## config.mk

```make
export PLATFORM = asap7
export DESIGN_NAME = note_sequencer
export DESIGN_NICKNAME = d
export VERILOG_FILES = /design/src/rtl/note_sequencer.sv
export SDC_FILE = /design/constraint.sdc
export NUM_CORES = 1
export LEC_CHECK = 0
export BUFFER_PORTS_ARGS = -buffer_cell BUFx2_ASAP7_75t_R
export CAP_MARGIN = 10
export CORE_ASPECT_RATIO = 0.6
export CORE_MARGIN = 1
export CORE_UTILIZATION = 65
export CORNER = TC
export CTS_BUF_LIST = BUFx8_ASAP7_75t_R BUFx16f_ASAP7_75t_R
export DETAILED_ROUTE_END_ITERATION = 12
export PLACE_DENSITY = 0.85
export SYNTH_ARGS = -nofsm -noshare
export SYNTH_HDL_FRONTEND = slang
export SYNTH_SLANG_ARGS = --single-unit
```

## constraint.sdc

```tcl
# times in ps, capacitances in fF
create_clock -name clk -period 995 [get_ports clk]
set_input_delay 0 -clock clk [delete_from_list [all_inputs] [get_ports clk]]
set_output_delay 0 -clock clk [all_outputs]
set_load 5 [all_outputs]
```

## src/rtl/note_sequencer.sv

```systemverilog
// Rhythm-game note scheduler: LFSR note spawning, per-lane pending masks, hit/near/miss judgement and scoring.
// Optional combo bonus scoring is built when NOTE_SEQUENCER_COMBO_EN is defined.
module note_sequencer #(
   parameter int unsigned TICK_DIV   = 512,
   parameter int unsigned SONG_TICKS = 128,
   parameter logic [15:0] SEED       = 16'hACE1
) (
   input  logic       clk,
   input  logic       RSTn,
   input  logic       start,
   input  logic       pause,
   input  logic [3:0] KEY,
   output logic [3:0] spawn,
   output logic       scroll_tick,
   output logic [3:0] hit,
   output logic [3:0] near,
   output logic [3:0] miss,
   output logic [7:0] score,
   output logic       playing,
   output logic       done
);
   typedef enum logic [1:0] {
      S_IDLE  = 2'd0,
      S_PLAY  = 2'd1,
      S_PAUSE = 2'd2,
      S_DONE  = 2'd3
   } state_t;

   localparam logic [15:0] TICK_LAST = 16'(TICK_DIV - 1);
   localparam logic [15:0] SONG_LEN  = 16'(SONG_TICKS);

   function automatic logic [15:0] lfsr_next(input logic [15:0] v);
      return {v[0] ^ v[2] ^ v[3] ^ v[5], v[15:1]};
   endfunction

   state_t          r_state, w_state_nxt;
   logic            w_load, w_run, w_tick, w_song_end, w_pend_empty;
   logic [15:0]     r_tick_cnt, r_song_cnt, r_lfsr;
   logic [3:0][7:0] r_pend, w_pend_clr, w_pend_nxt;
   logic [3:0]      w_key, w_spawn, w_hit, w_near, w_miss;
   logic [3:0]      r_spawn, r_hit, r_near, r_miss;
   logic            r_scroll_tick, r_playing, r_done;
   logic [3:0]      w_inc;
   logic [2:0]      w_judged;
   logic [8:0]      w_score_sum;
   logic [7:0]      r_score, w_score_nxt;
`ifdef NOTE_SEQUENCER_COMBO_EN
   logic [7:0]      r_combo, w_combo_nxt;
   logic [8:0]      w_combo_sum;
`endif

   assign w_song_end   = (r_song_cnt >= SONG_LEN);
   assign w_pend_empty = (r_pend == '0);

   // Next-state decode; a song (re)start reloads all play state.
   always_comb begin
      w_state_nxt = r_state;
      w_load      = 1'b0;
      case (r_state)
         S_IDLE, S_DONE: begin
            if (start) begin
               w_state_nxt = S_PLAY;
               w_load      = 1'b1;
            end else begin
               w_state_nxt = r_state;
            end
         end
         S_PLAY: begin
            if (w_song_end && w_pend_empty) begin
               w_state_nxt = S_DONE;
            end else if (pause) begin
               w_state_nxt = S_PAUSE;
            end else begin
               w_state_nxt = S_PLAY;
            end
         end
         S_PAUSE: begin
            if (!pause) begin
               w_state_nxt = S_PLAY;
            end else begin
               w_state_nxt = S_PAUSE;
            end
         end
         default: w_state_nxt = S_IDLE;
      endcase
   end

   // Play logic only advances in cycles that stay in PLAY, so pause freezes immediately.
   assign w_run   = (r_state == S_PLAY) && (w_state_nxt == S_PLAY);
   assign w_tick  = w_run && (r_tick_cnt == TICK_LAST);
   assign w_spawn = (w_tick && !w_song_end && !r_song_cnt[0]) ? r_lfsr[3:0] : 4'd0;
   assign w_key   = w_run ? KEY : 4'd0;

   // Judgement clears before the scroll shift, so a judged bit never moves down the lane.
   always_comb begin
      w_hit      = 4'd0;
      w_near     = 4'd0;
      w_miss     = 4'd0;
      w_pend_clr = '0;
      w_pend_nxt = '0;
      w_inc      = 4'd0;
      w_judged   = 3'd0;
      for (int l = 0; l < 4; l++) begin
         w_hit[l]      = w_key[l] & r_pend[l][7];
         w_near[l]     = w_key[l] & ~r_pend[l][7] & r_pend[l][6];
         w_pend_clr[l] = r_pend[l] & ~{w_hit[l], w_near[l], 6'd0};
         w_miss[l]     = w_tick & w_pend_clr[l][7];
         w_pend_nxt[l] = w_tick ? {w_pend_clr[l][6:0], w_spawn[l]} : w_pend_clr[l];
         if (w_hit[l]) begin
            w_inc    = w_inc + 4'd2;
            w_judged = w_judged + 3'd1;
         end else if (w_near[l]) begin
            w_inc    = w_inc + 4'd1;
            w_judged = w_judged + 3'd1;
         end else begin
            w_inc    = w_inc;
            w_judged = w_judged;
         end
      end
`ifdef NOTE_SEQUENCER_COMBO_EN
      w_combo_sum = {1'b0, r_combo} + {6'd0, w_judged};
      if (r_combo >= 8'd8) begin
         w_inc = w_inc + {1'b0, w_judged};
      end else begin
         w_inc = w_inc;
      end
      if (|w_miss) begin
         w_combo_nxt = 8'd0;
      end else if (w_combo_sum[8]) begin
         w_combo_nxt = 8'hFF;
      end else begin
         w_combo_nxt = w_combo_sum[7:0];
      end
`endif
      w_score_sum = {1'b0, r_score} + {5'd0, w_inc};
      w_score_nxt = w_score_sum[8] ? 8'hFF : w_score_sum[7:0];
   end

   // State register and status flags aligned with it.
   always_ff @(posedge clk or negedge RSTn) begin
      if (!RSTn) begin
         r_state   <= S_IDLE;
         r_playing <= 1'b0;
         r_done    <= 1'b0;
      end else begin
         r_state   <= w_state_nxt;
         r_playing <= (w_state_nxt == S_PLAY) || (w_state_nxt == S_PAUSE);
         r_done    <= (w_state_nxt == S_DONE);
      end
   end

   // Counters, LFSR, pending masks, score and pulse outputs.
   always_ff @(posedge clk or negedge RSTn) begin
      if (!RSTn) begin
         r_tick_cnt    <= 16'd0;
         r_song_cnt    <= 16'd0;
         r_lfsr        <= SEED;
         r_pend        <= '0;
         r_score       <= 8'd0;
         r_spawn       <= 4'd0;
         r_hit         <= 4'd0;
         r_near        <= 4'd0;
         r_miss        <= 4'd0;
         r_scroll_tick <= 1'b0;
`ifdef NOTE_SEQUENCER_COMBO_EN
         r_combo       <= 8'd0;
`endif
      end else if (w_load) begin
         r_tick_cnt    <= 16'd0;
         r_song_cnt    <= 16'd0;
         r_lfsr        <= SEED;
         r_pend        <= '0;
         r_score       <= 8'd0;
         r_spawn       <= 4'd0;
         r_hit         <= 4'd0;
         r_near        <= 4'd0;
         r_miss        <= 4'd0;
         r_scroll_tick <= 1'b0;
`ifdef NOTE_SEQUENCER_COMBO_EN
         r_combo       <= 8'd0;
`endif
      end else if (w_run) begin
         r_tick_cnt    <= w_tick ? 16'd0 : r_tick_cnt + 16'd1;
         r_song_cnt    <= (w_tick && !w_song_end) ? r_song_cnt + 16'd1 : r_song_cnt;
         r_lfsr        <= w_tick ? lfsr_next(r_lfsr) : r_lfsr;
         r_pend        <= w_pend_nxt;
         r_score       <= w_score_nxt;
         r_spawn       <= w_spawn;
         r_hit         <= w_hit;
         r_near        <= w_near;
         r_miss        <= w_miss;
         r_scroll_tick <= w_tick;
`ifdef NOTE_SEQUENCER_COMBO_EN
         r_combo       <= w_combo_nxt;
`endif
      end else begin
         r_spawn       <= 4'd0;
         r_hit         <= 4'd0;
         r_near        <= 4'd0;
         r_miss        <= 4'd0;
         r_scroll_tick <= 1'b0;
      end
   end

   assign spawn       = r_spawn;
   assign scroll_tick = r_scroll_tick;
   assign hit         = r_hit;
   assign near        = r_near;
   assign miss        = r_miss;
   assign score       = r_score;
   assign playing     = r_playing;
   assign done        = r_done;
endmodule
```

==> results of run 1 <==
-- worst max-delay path: stages, from the launching register on --
cell and delay [ps]:
DFFASRHQNx1 83, AND4x1 39, AND5x1 42, AND4x2 44, AOI21x1 61, AND2x2 52, AND3x1 27, XOR2x2 41
NAND2x1 14, FAx1 31, INVx1 28, NAND3x1 19, AO211x2 34, OA211x2 38, OA211x2 31, OA21x2 21
-- power breakdown --
| group | switching, mW | internal [mW] | leakage (nW) |
|---|---|---|---|
| Clock | 0.0461 | 0.0376 | 3.04 |
| Combinational | 0.0596 | 0.0265 | 46.3 |
| Sequential | 0.00592 | 0.0838 | 16.1 |
-- flip-flops by register name, summed over array words and instances, names as in the netlist --
name,cells
r_song_cnt,16
r_tick_cnt,16
hit,4
spawn,4
done,1
r_lfsr,16
miss,4
r_state,2
near,4
score,8
playing,1
r_pend,32
scroll_tick,1
-- Yosys cell counts, types with 2 or more instances --
cell type and n:
OA21x2 15, BUFx2 19, AND4x1 13, AND5x1 4, AOI22x1 2, NAND3x1 3
BUFx3 2, XOR2x2 7, OR2x2 7, AND2x2 24, OR3x1 30, OR4x1 9
FAx1 2, NAND2x1 46, OAI21x1 14, OR5x1 4, NOR2x1 10, DFFASRHQNx1 109
XNOR2x2 10, AOI221x1 3, AOI21x1 10, AO21x1 27, AO211x2 3, OAI22x1 29
AND3x1 24, AND4x2 2, INVx1 61, OA211x2 18
-- per-layer routing --
metal  track usage, %  vias to the layer above  part of all wire, %
M7                  0                        -                    0
M6                  0                        0                    0
M5              1.822                        0                  1.3
M4              3.601                       28                   14
M3              22.28                      463                   50
M2              27.50                     3088                   35
M1                  -                     1975                    -
-- cell families after synthesis --
kind of cell               synth area share, %
AOI/OAI and AO/OA                        18.84
DFF                                      51.05
buffers and inverters                    5.404
and+or+nand+nor                          20.77
xor gates and xnor gates                 3.369
adders and majority gates               0.5044
other                                  0.05404
-- cell type report --
| type | count | area share (%) |
|---|---|---|
| multi-input combinational | 323 | 38.14 |
| tie | 109 | 5.166 |
| timing repair buffer | 54 | 4.360 |
| clock inverter | 6 | 0.8215 |
| inverter | 61 | 2.891 |
| sequential | 109 | 44.77 |
| tap | 62 | 1.959 |
| clock buffer | 10 | 1.896 |
-- per-stage QoR --
step | utilization (%) | worst slack, ps | instance area, sq um | hold WS (ps)
2_1_floorplan | - | 449.5 | 85.66 | -26.67
3_3_place_gp | 73.77 | 394.3 | 88.69 | 32.08
3_5_place_dp | 73.77 | 377.0 | 88.69 | 31.92
4_1_cts | 76.76 | 373.2 | 92.29 | 1.744
5_1_grt | 76.76 | 347.7 | 92.29 | 2.985
6_report | 76.76 | 365.7 | 92.29 | 2.782
-- cells in the final DEF, fill, tap and decap left out, drive strengths merged --
cell       Yosys  final
AND4          15     15
BUF           22     64
AO22           1      1
OAI21         14     14
AND3          24     24
CKINVDC        0      1
OR2            7      7
AO21          27     27
AOI22          2      2
DFFASRHQN    109    109
OR4            9      9
NOR2          11     11
OAI22         29     29
AOI21         10     10
INV           61     66
AO221          1      1
OA221          1      1
AND2          24     24
OR3           30     30
FA             2      2
AO32           1      1
AND5           4      4
TIEHI          1    109
AOI221         3      3
OA211         18     18
XOR2           7      7
NAND3          3      3
NOR3           1      1
XNOR2         10     10
OA21          15     15
AO211          3      3
NAND2         47     47
OR5            4      4
-- path summary, 6_finish.rpt --
| path | from | to | slack (ps) | depth (start not counted) |
|---|---|---|---|---|
| worst max register to register | r_pend[7]$_DFFE_PN0P_ | score[7]$_DFFE_PN0P_ | 366 | 15 |
| worst max-delay path | r_pend[7]$_DFFE_PN0P_ | score[7]$_DFFE_PN0P_ | 366 | 15 |
| worst min-delay path | KEY[1] | hit[1]$_DFF_PN0_ | 3 | 4 |
| max in group asynchronous | RSTn | r_lfsr[11]$_DFFE_PN1P_ | 824 | 5 |
| min in group asynchronous | RSTn | score[4]$_DFFE_PN0P_ | 7 | 4 |
| worst min register to register | r_song_cnt[15]$_DFFE_PN0P_ | r_song_cnt[15]$_DFFE_PN0P_ | 59 | 1 |
==> flow_metrics.env, run 1 <==
export IMPL_nets=677
export IMPL_cts_resized_gates=0
export IMPL_track_usage_pct=11.24
export IMPL_seq_area_sq_um=41.32
export IMPL_hpwl_microns=1063
export IMPL_cap_violations=0
export IMPL_drc=0
export IMPL_ir_drop_mv=1.282
export IMPL_syn_area_sq_um=80.93
export IMPL_cts_tree="done"
export IMPL_cts_buffers=9
export IMPL_nFillCells=581
export IMPL_ys_seq_elements=109
export IMPL_cts_reportedPaths_clkPinSlew_ps=21
export IMPL_p_leak_nw=65.38
export IMPL_core_sq_um=120.2
export IMPL_n_antenna_cell=0
export IMPL_ys_top_cells_by_area="DFFASRHQNx1 51%, OAI22x1 5.2%, NAND2x1 5.0%"
export IMPL_clkLatencyLatePin_ps=57
export IMPL_portBuffers=34
export IMPL_cp_end_kind="flop"
export IMPL_slew_viol_final=0
export IMPL_synth_top_area_cell="DFFASRHQNx1"
export IMPL_syn_inst=516
export IMPL_fin_crit_ps=629.3
export IMPL_wire_per_inst_microns=2.083
export IMPL_grt_pass1_wl_microns=2507
export IMPL_power_density_nw_per_um2=2813
export IMPL_start_util_pct=67.32
export IMPL_instances_no_fill=734
export IMPL_synthDistinctLibCells=37
export IMPL_cts_hold_buf=15
export IMPL_die_w_microns=16.41
export IMPL_start_kind="flop"
export IMPL_die_area_sq_um=174.6
export IMPL_routed_wl_microns=1529
export IMPL_multi_input_area_sq_um=35.20
export IMPL_grt_overflow_total=0
export IMPL_grt_pass1_vias=5063
export IMPL_wl_m3_microns=759
export IMPL_wl_m2_microns=536
export IMPL_slew_headroom_pct=19.76
export IMPL_wl_m4_microns=212
export IMPL_die_h_microns=10.64
export IMPL_finalHoldViolations=0
export IMPL_fmaxAchievable_mhz=1589
export IMPL_syn2layout_area_growth_pct=14.03
export IMPL_drt_first_iter_violations=198
export IMPL_yosysSeqAreaShare_pct=51.05
export IMPL_clock_skew_ps=5.019
export IMPL_pin_count=35
export IMPL_setup_viol=0
export IMPL_critPathRequiredTime_ps=1034
export IMPL_critical_path_class="flop to flop"
export IMPL_postCtsSetupRepairBufs=0
export IMPL_grt_max_degree=44
export IMPL_power_uw=259.6
export IMPL_routed_via_density=7.567
export IMPL_clock_sink_count=109
export IMPL_rsz0062_at_grt="no"
export IMPL_row_count=31
export IMPL_hold_class="primary input to flop"
export IMPL_dp_cells=703
export IMPL_synth_top_flop_cell="DFFASRHQNx1"
export IMPL_clock_path_buffers=2
export IMPL_gp_congestion=0.5619
export IMPL_clockRootBuffer="BUFx8"
export IMPL_critPathArrivalTime_ps=668
export IMPL_ys_warn_count=1
export IMPL_fin_crit_sh_pct=63.25
export IMPL_num_vias=5554
export IMPL_drt_pass1_iterations=4
export IMPL_drtAntennaViolNets=0
export IMPL_h_tree_depth=3
export IMPL_drive_gt1_share_pct=23.81
export IMPL_worst_slew_pin_slew_ps=256.8
export IMPL_status="completed"
export IMPL_synth_async_sr_flop_share_pct=100.0
export IMPL_crit_fanout=21
export IMPL_fin_setup_tns_ps=0
export IMPL_avgSynthCellArea_sq_um=0.1568
export IMPL_yosysTopAreaCellShare_pct=51.05
Power figures use the tool's default switching activity.
==> run 2: changes to the inputs <==
- CORE_UTILIZATION: 65 -> 55
- PLACE_DENSITY: 0.85 -> 0.77
- clock period: 995 -> 540 ps (I/O delays scaled with it)
==> flow_metrics.env, run 2 (synthesis gave the netlist of run 1 again) <==
export IMPL_status="finished with violations"
export IMPL_violations="hold timing"
export IMPL_power_uw=483.6
export IMPL_drt_pass1_iterations=6
export IMPL_final_cell_mix="109 x DFFASRHQNx1, 109 x TIEHIx1, 62 x INVx1"
export IMPL_hold_class="primary input to flop"
export IMPL_dpl_cell_area_sq_um=90.96
export IMPL_start_util_pct=56.49
export IMPL_start_kind="flop"
export IMPL_clkLatencyLatePin_ps=58
export IMPL_routed_wl_microns=1607
export IMPL_drt_first_iter_violations=182
export IMPL_num_vias=5655
export IMPL_rsz0062_at_grt="no"
export IMPL_setup_slack_ps=17.55
export IMPL_setup_viol=0
export IMPL_routed_via_density=7.392
export IMPL_ir_drop_mv=2.090
export IMPL_gp_congestion=0.5613
export IMPL_critical_path_top_delay_family="simple AND/OR/NAND/NOR gates"
export IMPL_slew_viol_final=0
export IMPL_grt_pass1_wl_microns=2554
export IMPL_drtAntennaViolNets=0
export IMPL_pin_count=35
export IMPL_cts_tree="done"
export IMPL_fin_crit_sh_pct=96.75
export IMPL_portBuffers=34
export IMPL_timing_hold_ws_ps=-0.5319
export IMPL_cp_slowest_cell="DFFASRHQNx1"
export IMPL_p_leak_nw=70.23
export IMPL_critPathRequiredTime_ps=581
export IMPL_track_usage_pct=10.08
export IMPL_critPathArrivalTime_ps=564
export IMPL_busiest_layer="M2"
export IMPL_drive_gt1_share_pct=26.40
export IMPL_cp_end_kind="flop"
export IMPL_path_buf_inv=1
export IMPL_syn2layout_area_growth_pct=17.01
export IMPL_fin_crit_ps=522.4
export IMPL_largest_reg_flops=32
export IMPL_cts_reportedPaths_clkPinSlew_ps=24
export IMPL_nets=702
export IMPL_clockRootBuffer="BUFx8"
export IMPL_worstPathCellList="AND4x1, AND5x1, AND4x2, AOI21x1, AND2x4, AND3x1, XOR2x2, NAND2x1, FAx1, INVx1, NAND3x1, AO211x2, OA211x2, OA211x2, OA21x2"
export IMPL_slew_headroom_pct=47.76
export IMPL_post_route_util_pct=66.10
export IMPL_cts_resized_gates=0
export IMPL_clock_path_buffers=2
export IMPL_row_count=34
export IMPL_grt_max_degree=77
export IMPL_die_h_microns=11.40
export IMPL_cts_buffers=9
export IMPL_power_density_nw_per_um2=5107
export IMPL_clock_skew_ps=5.592
export IMPL_clock_sink_count=109
export IMPL_crit_fanout=5
export IMPL_cpMostUsedCell="OA211x2"
export IMPL_slowest_delay_ps=63
export IMPL_die_area_sq_um=201.3
export IMPL_r2r_setup_slack_ps=18
export IMPL_cap_violations=0
export IMPL_wire_per_inst_microns=2.101
export IMPL_regMostFlops="r_pend"
export IMPL_worst_slew_pin_slew_ps=167.2
export IMPL_finalHoldViolations=1
export IMPL_critical_path_class="flop to flop"
export IMPL_grt_pass1_vias=5032
export IMPL_fmaxAchievable_mhz=1914
export IMPL_final_area_sq_um=94.70
export IMPL_die_w_microns=17.66
export IMPL_hpwl_microns=1140
export IMPL_pre_cts_ws_ps=15.05
export IMPL_drc=0
export IMPL_h_tree_depth=3
export IMPL_grt_m2_usage_pct=26.99
export IMPL_m3_usage_pct=18.19
export IMPL_n_antenna_cell=0
export IMPL_grt_overflow_total=0
export IMPL_fin_setup_tns_ps=0
export IMPL_core_sq_um=143.3
export IMPL_m4_usage_pct=2.907
-- run 2: changes by cell type in the layout (fill, tap and decap cells not counted) --
cell and change:
BUFx3 +22, AND2x4 +1, INVx4 +1, BUFx8 -1, INVx3 -1, BUFx6f +2, INVx1 +1, AND2x2 -1
BUFx2 +1
-- run 2: layout make-up --
class / count / area [sq um]
inverters: 61 / 2.668
tie cells: 109 / 4.768
multi-input cells: 323 / 35.25
well taps: 68 / 1.983
repair buffers: 79 / 6.313
fillers: 732 / 48.57
clock buffers: 9 / 1.575
flip-flops and latches: 109 / 41.32
clock inverters: 7 / 0.8165
-- run 2: repair_timing --
item,CTS,global route
setup endpoints to repair,0,2
hold buffers,15,1
endpoints found under the hold margin,53,3
setup buffers,0,2
-- run 2: final timing paths --
kind                                         from  cells past startpoint                endpoint
max                        r_pend[15]$_DFFE_PN0P_                     15    score[7]$_DFFE_PN0P_
min in group asynchronous                    RSTn                      5  r_pend[13]$_DFFE_PN0P_
min reg2reg                 r_lfsr[7]$_DFFE_PN1P_                      1   r_lfsr[6]$_DFFE_PN1P_
max reg2reg                r_pend[15]$_DFFE_PN0P_                     15    score[7]$_DFFE_PN0P_
max in group asynchronous                    RSTn                      5   r_lfsr[7]$_DFFE_PN1P_
min                                        KEY[1]                      4       miss[1]$_DFF_PN0_
-- run 2: worst register-to-register path, stage by stage, from the launching register on --
cell and delay, ps:
DFFASRHQNx1 63, AND4x1 34, AND5x1 42, AND4x2 43, AOI21x1 17, AND2x4 26
AND3x1 24, XOR2x2 42, NAND2x1 15, FAx1 35, INVx1 23, NAND3x1 21
AO211x2 32, OA211x2 38, OA211x2 31, OA21x2 20
-- run 2: power by group --
part	switching [mW]	internal [mW]	total, mW
sequential	0.00843	0.154	0.163
clock	0.0860	0.0636	0.150
combinational	0.115	0.0557	0.171
-- run 2: per-stage QoR --
stage | hold slack, ps | std cells
3_5_place_dp | 22.39 | 731
3_3_place_gp | 22.79 | 731
2_1_floorplan | -26.67 | 624
4_1_cts | 0.4754 | 762
5_1_grt | 1.984 | 765
6_report | -0.5319 | 765
-- run 2: metal layers --
layer | part of all wire, % | wire length, microns
M2 | 39 | 634
M3 | 46 | 744
M4 | 13 | 202
M5 | 1.6 | 26
M6 | 0 | 0
M7 | 0 | 0
==> run 3: changes to the inputs <==
- CORE_MARGIN: 1 -> not set
- PLACE_DENSITY: 0.77 -> not set
- PLACE_DENSITY_LB_ADDON: not set -> 0.08
==> flow_metrics.env, run 3 (synthesis gave the netlist of run 1 again) <==
export IMPL_fmaxAchievable_mhz=1907
export IMPL_status="completed"
export IMPL_syn2layout_area_growth_pct=17.24
export IMPL_timing_rr_start="r_pend[15]$_DFFE_PN0P_"
export IMPL_timing_hold_ws_ps=2.536
export IMPL_cp_end_kind="flop"
export IMPL_clockRootBuffer="BUFx8"
export IMPL_clock_path_buffers=2
export IMPL_nFillCells=749
export IMPL_largest_reg_flops=32
export IMPL_routed_via_density=7.496
export IMPL_slew_headroom_pct=13.22
export IMPL_h_tree_depth=3
export IMPL_hold_class="primary input to flop"
export IMPL_finalHoldViolations=0
export IMPL_clock_sink_count=109
export IMPL_portBuffers=34
export IMPL_dp_cells=729
export IMPL_drt_first_iter_violations=234
export IMPL_fin_crit_sh_pct=97.12
export IMPL_r2r_end="score[7]$_DFFE_PN0P_"
export IMPL_cts_buffers=9
export IMPL_track_usage_pct=10.25
export IMPL_multi_input_area_sq_um=35.25
export IMPL_slew_viol_final=0
export IMPL_hpwl_microns=1180
export IMPL_grt_pass1_wl_microns=2580
export IMPL_gp_congestion=0.6004
export IMPL_r2r_setup_slack_ps=16
export IMPL_drc=0
export IMPL_fin_crit_ps=524.5
export IMPL_ir_drop_mv=2.442
export IMPL_start_kind="flop"
export IMPL_grt_overflow_total=0
export IMPL_seq_area_sq_um=41.32
export IMPL_wire_per_inst_microns=2.156
export IMPL_grt_pass1_vias=4922
export IMPL_final_cell_mix="109 x DFFASRHQNx1, 109 x TIEHIx1, 61 x INVx1"
export IMPL_num_vias=5712
export IMPL_row_count=34
export IMPL_nets=699
export IMPL_n_antenna_cell=0
export IMPL_wl_m4_microns=220
export IMPL_die_w_microns=17.66
export IMPL_hold_start="KEY[1]"
export IMPL_drtAntennaViolNets=0
export IMPL_holdPathEnd="miss[1]$_DFF_PN0_"
export IMPL_holdPathStages=4
export IMPL_power_uw=495.3
export IMPL_cts_tree="done"
export IMPL_routed_wl_microns=1643
export IMPL_critPathArrivalTime_ps=568
export IMPL_worst_slew_pin_slew_ps=277.7
export IMPL_crit_fanout=5
export IMPL_critical_path_class="flop to flop"
export IMPL_p_leak_nw=70.33
export IMPL_instances_no_fill=762
export IMPL_cts_reportedPaths_clkPinSlew_ps=22
export IMPL_clkLatencyLatePin_ps=59
export IMPL_fin_setup_tns_ps=0
export IMPL_rsz0062_at_grt="no"
export IMPL_drt_pass1_iterations=4
export IMPL_wl_m2_microns=683
export IMPL_regMostFlops="r_pend"
export IMPL_post_route_util_pct=66.23
export IMPL_power_density_nw_per_um2=5220
export IMPL_top_layer_used="M5"
export IMPL_die_area_sq_um=201.3
export IMPL_wl_m3_microns=716
export IMPL_cap_violations=0
export IMPL_die_h_microns=11.40
export IMPL_start_util_pct=56.49
export IMPL_critPathRequiredTime_ps=583
export IMPL_pin_count=35
export IMPL_reg2regPathDepth=15
export IMPL_cts_resized_gates=0
export IMPL_clock_skew_ps=5.283
export IMPL_drive_gt1_share_pct=26.22
export IMPL_grt_max_degree=77
export IMPL_core_sq_um=143.3
export IMPL_setup_viol=0
-- run 3: layout make-up --
type,instances,area share [%]
Sequential cell,109,43.55
Timing Repair Buffer,76,6.408
Tie cell,109,5.025
Clock buffer,9,1.659
Clock inverter,7,1.306
Multi-Input combinational cell,323,37.15
Tap cell,68,2.090
Inverter,61,2.812
-- run 3: worst max-delay path by stage --
stage                                     startpoint  slack [ps]                    to  depth (start not counted)
final                         r_pend[15]$_DFFE_PN0P_          16  score[7]$_DFFE_PN0P_                         15
after global routing      r_song_cnt[10]$_DFFE_PN0P_           2  score[7]$_DFFE_PN0P_                         15
after CTS                  r_song_cnt[7]$_DFFE_PN0P_          11  score[7]$_DFFE_PN0P_                         15
after detailed placement      r_pend[15]$_DFFE_PN0P_          15  score[7]$_DFFE_PN0P_                         15
after global placement     r_song_cnt[7]$_DFFE_PN0P_          23  score[7]$_DFFE_PN0P_                         14
after floorplan                r_pend[7]$_DFFE_PN0P_           1  score[7]$_DFFE_PN0P_                         17
-- run 3: where the power goes --
group          switching (mW)  internal [mW]  leakage [nW]  total, mW
combinational           0.117         0.0556          51.1      0.172
sequential            0.00837          0.154          16.1      0.163
clock                  0.0934         0.0666          3.19      0.160
-- run 3: stage by stage --
step	area (sq um)	worst slack, ps
6_report	94.89	15.54
5_1_grt	94.89	2.096
3_5_place_dp	90.79	14.98
2_1_floorplan	85.79	1.042
4_1_cts	94.55	11.02
3_3_place_gp	90.79	23.45
-- run 3: worst max-delay path, cell delays in order, from the launching register on --
cell	delay, ps
DFFASRHQNx1	64
AND4x1	34
AND5x1	42
AND4x2	43
AOI21x1	16
AND2x4	26
AND3x1	26
XOR2x2	43
NAND2x1	15
FAx1	35
INVx1	23
NAND3x1	21
AO211x2	31
OA211x2	37
OA211x2	31
OA21x2	20
-- run 3: per-layer routing --
layer | vias up | GRT usage [%]
M1 | 2019 | -
M2 | 3221 | 28.61
M3 | 439 | 17.48
M4 | 33 | 2.927
M5 | 0 | 1.823
M6 | 0 | 0
M7 | - | 0
-- run 3: what timing repair did --
item	CTS	global route
setup endpoints to repair	0	2
hold buffers	13	1
hold endpoints to repair	86	13
setup buffers	0	3
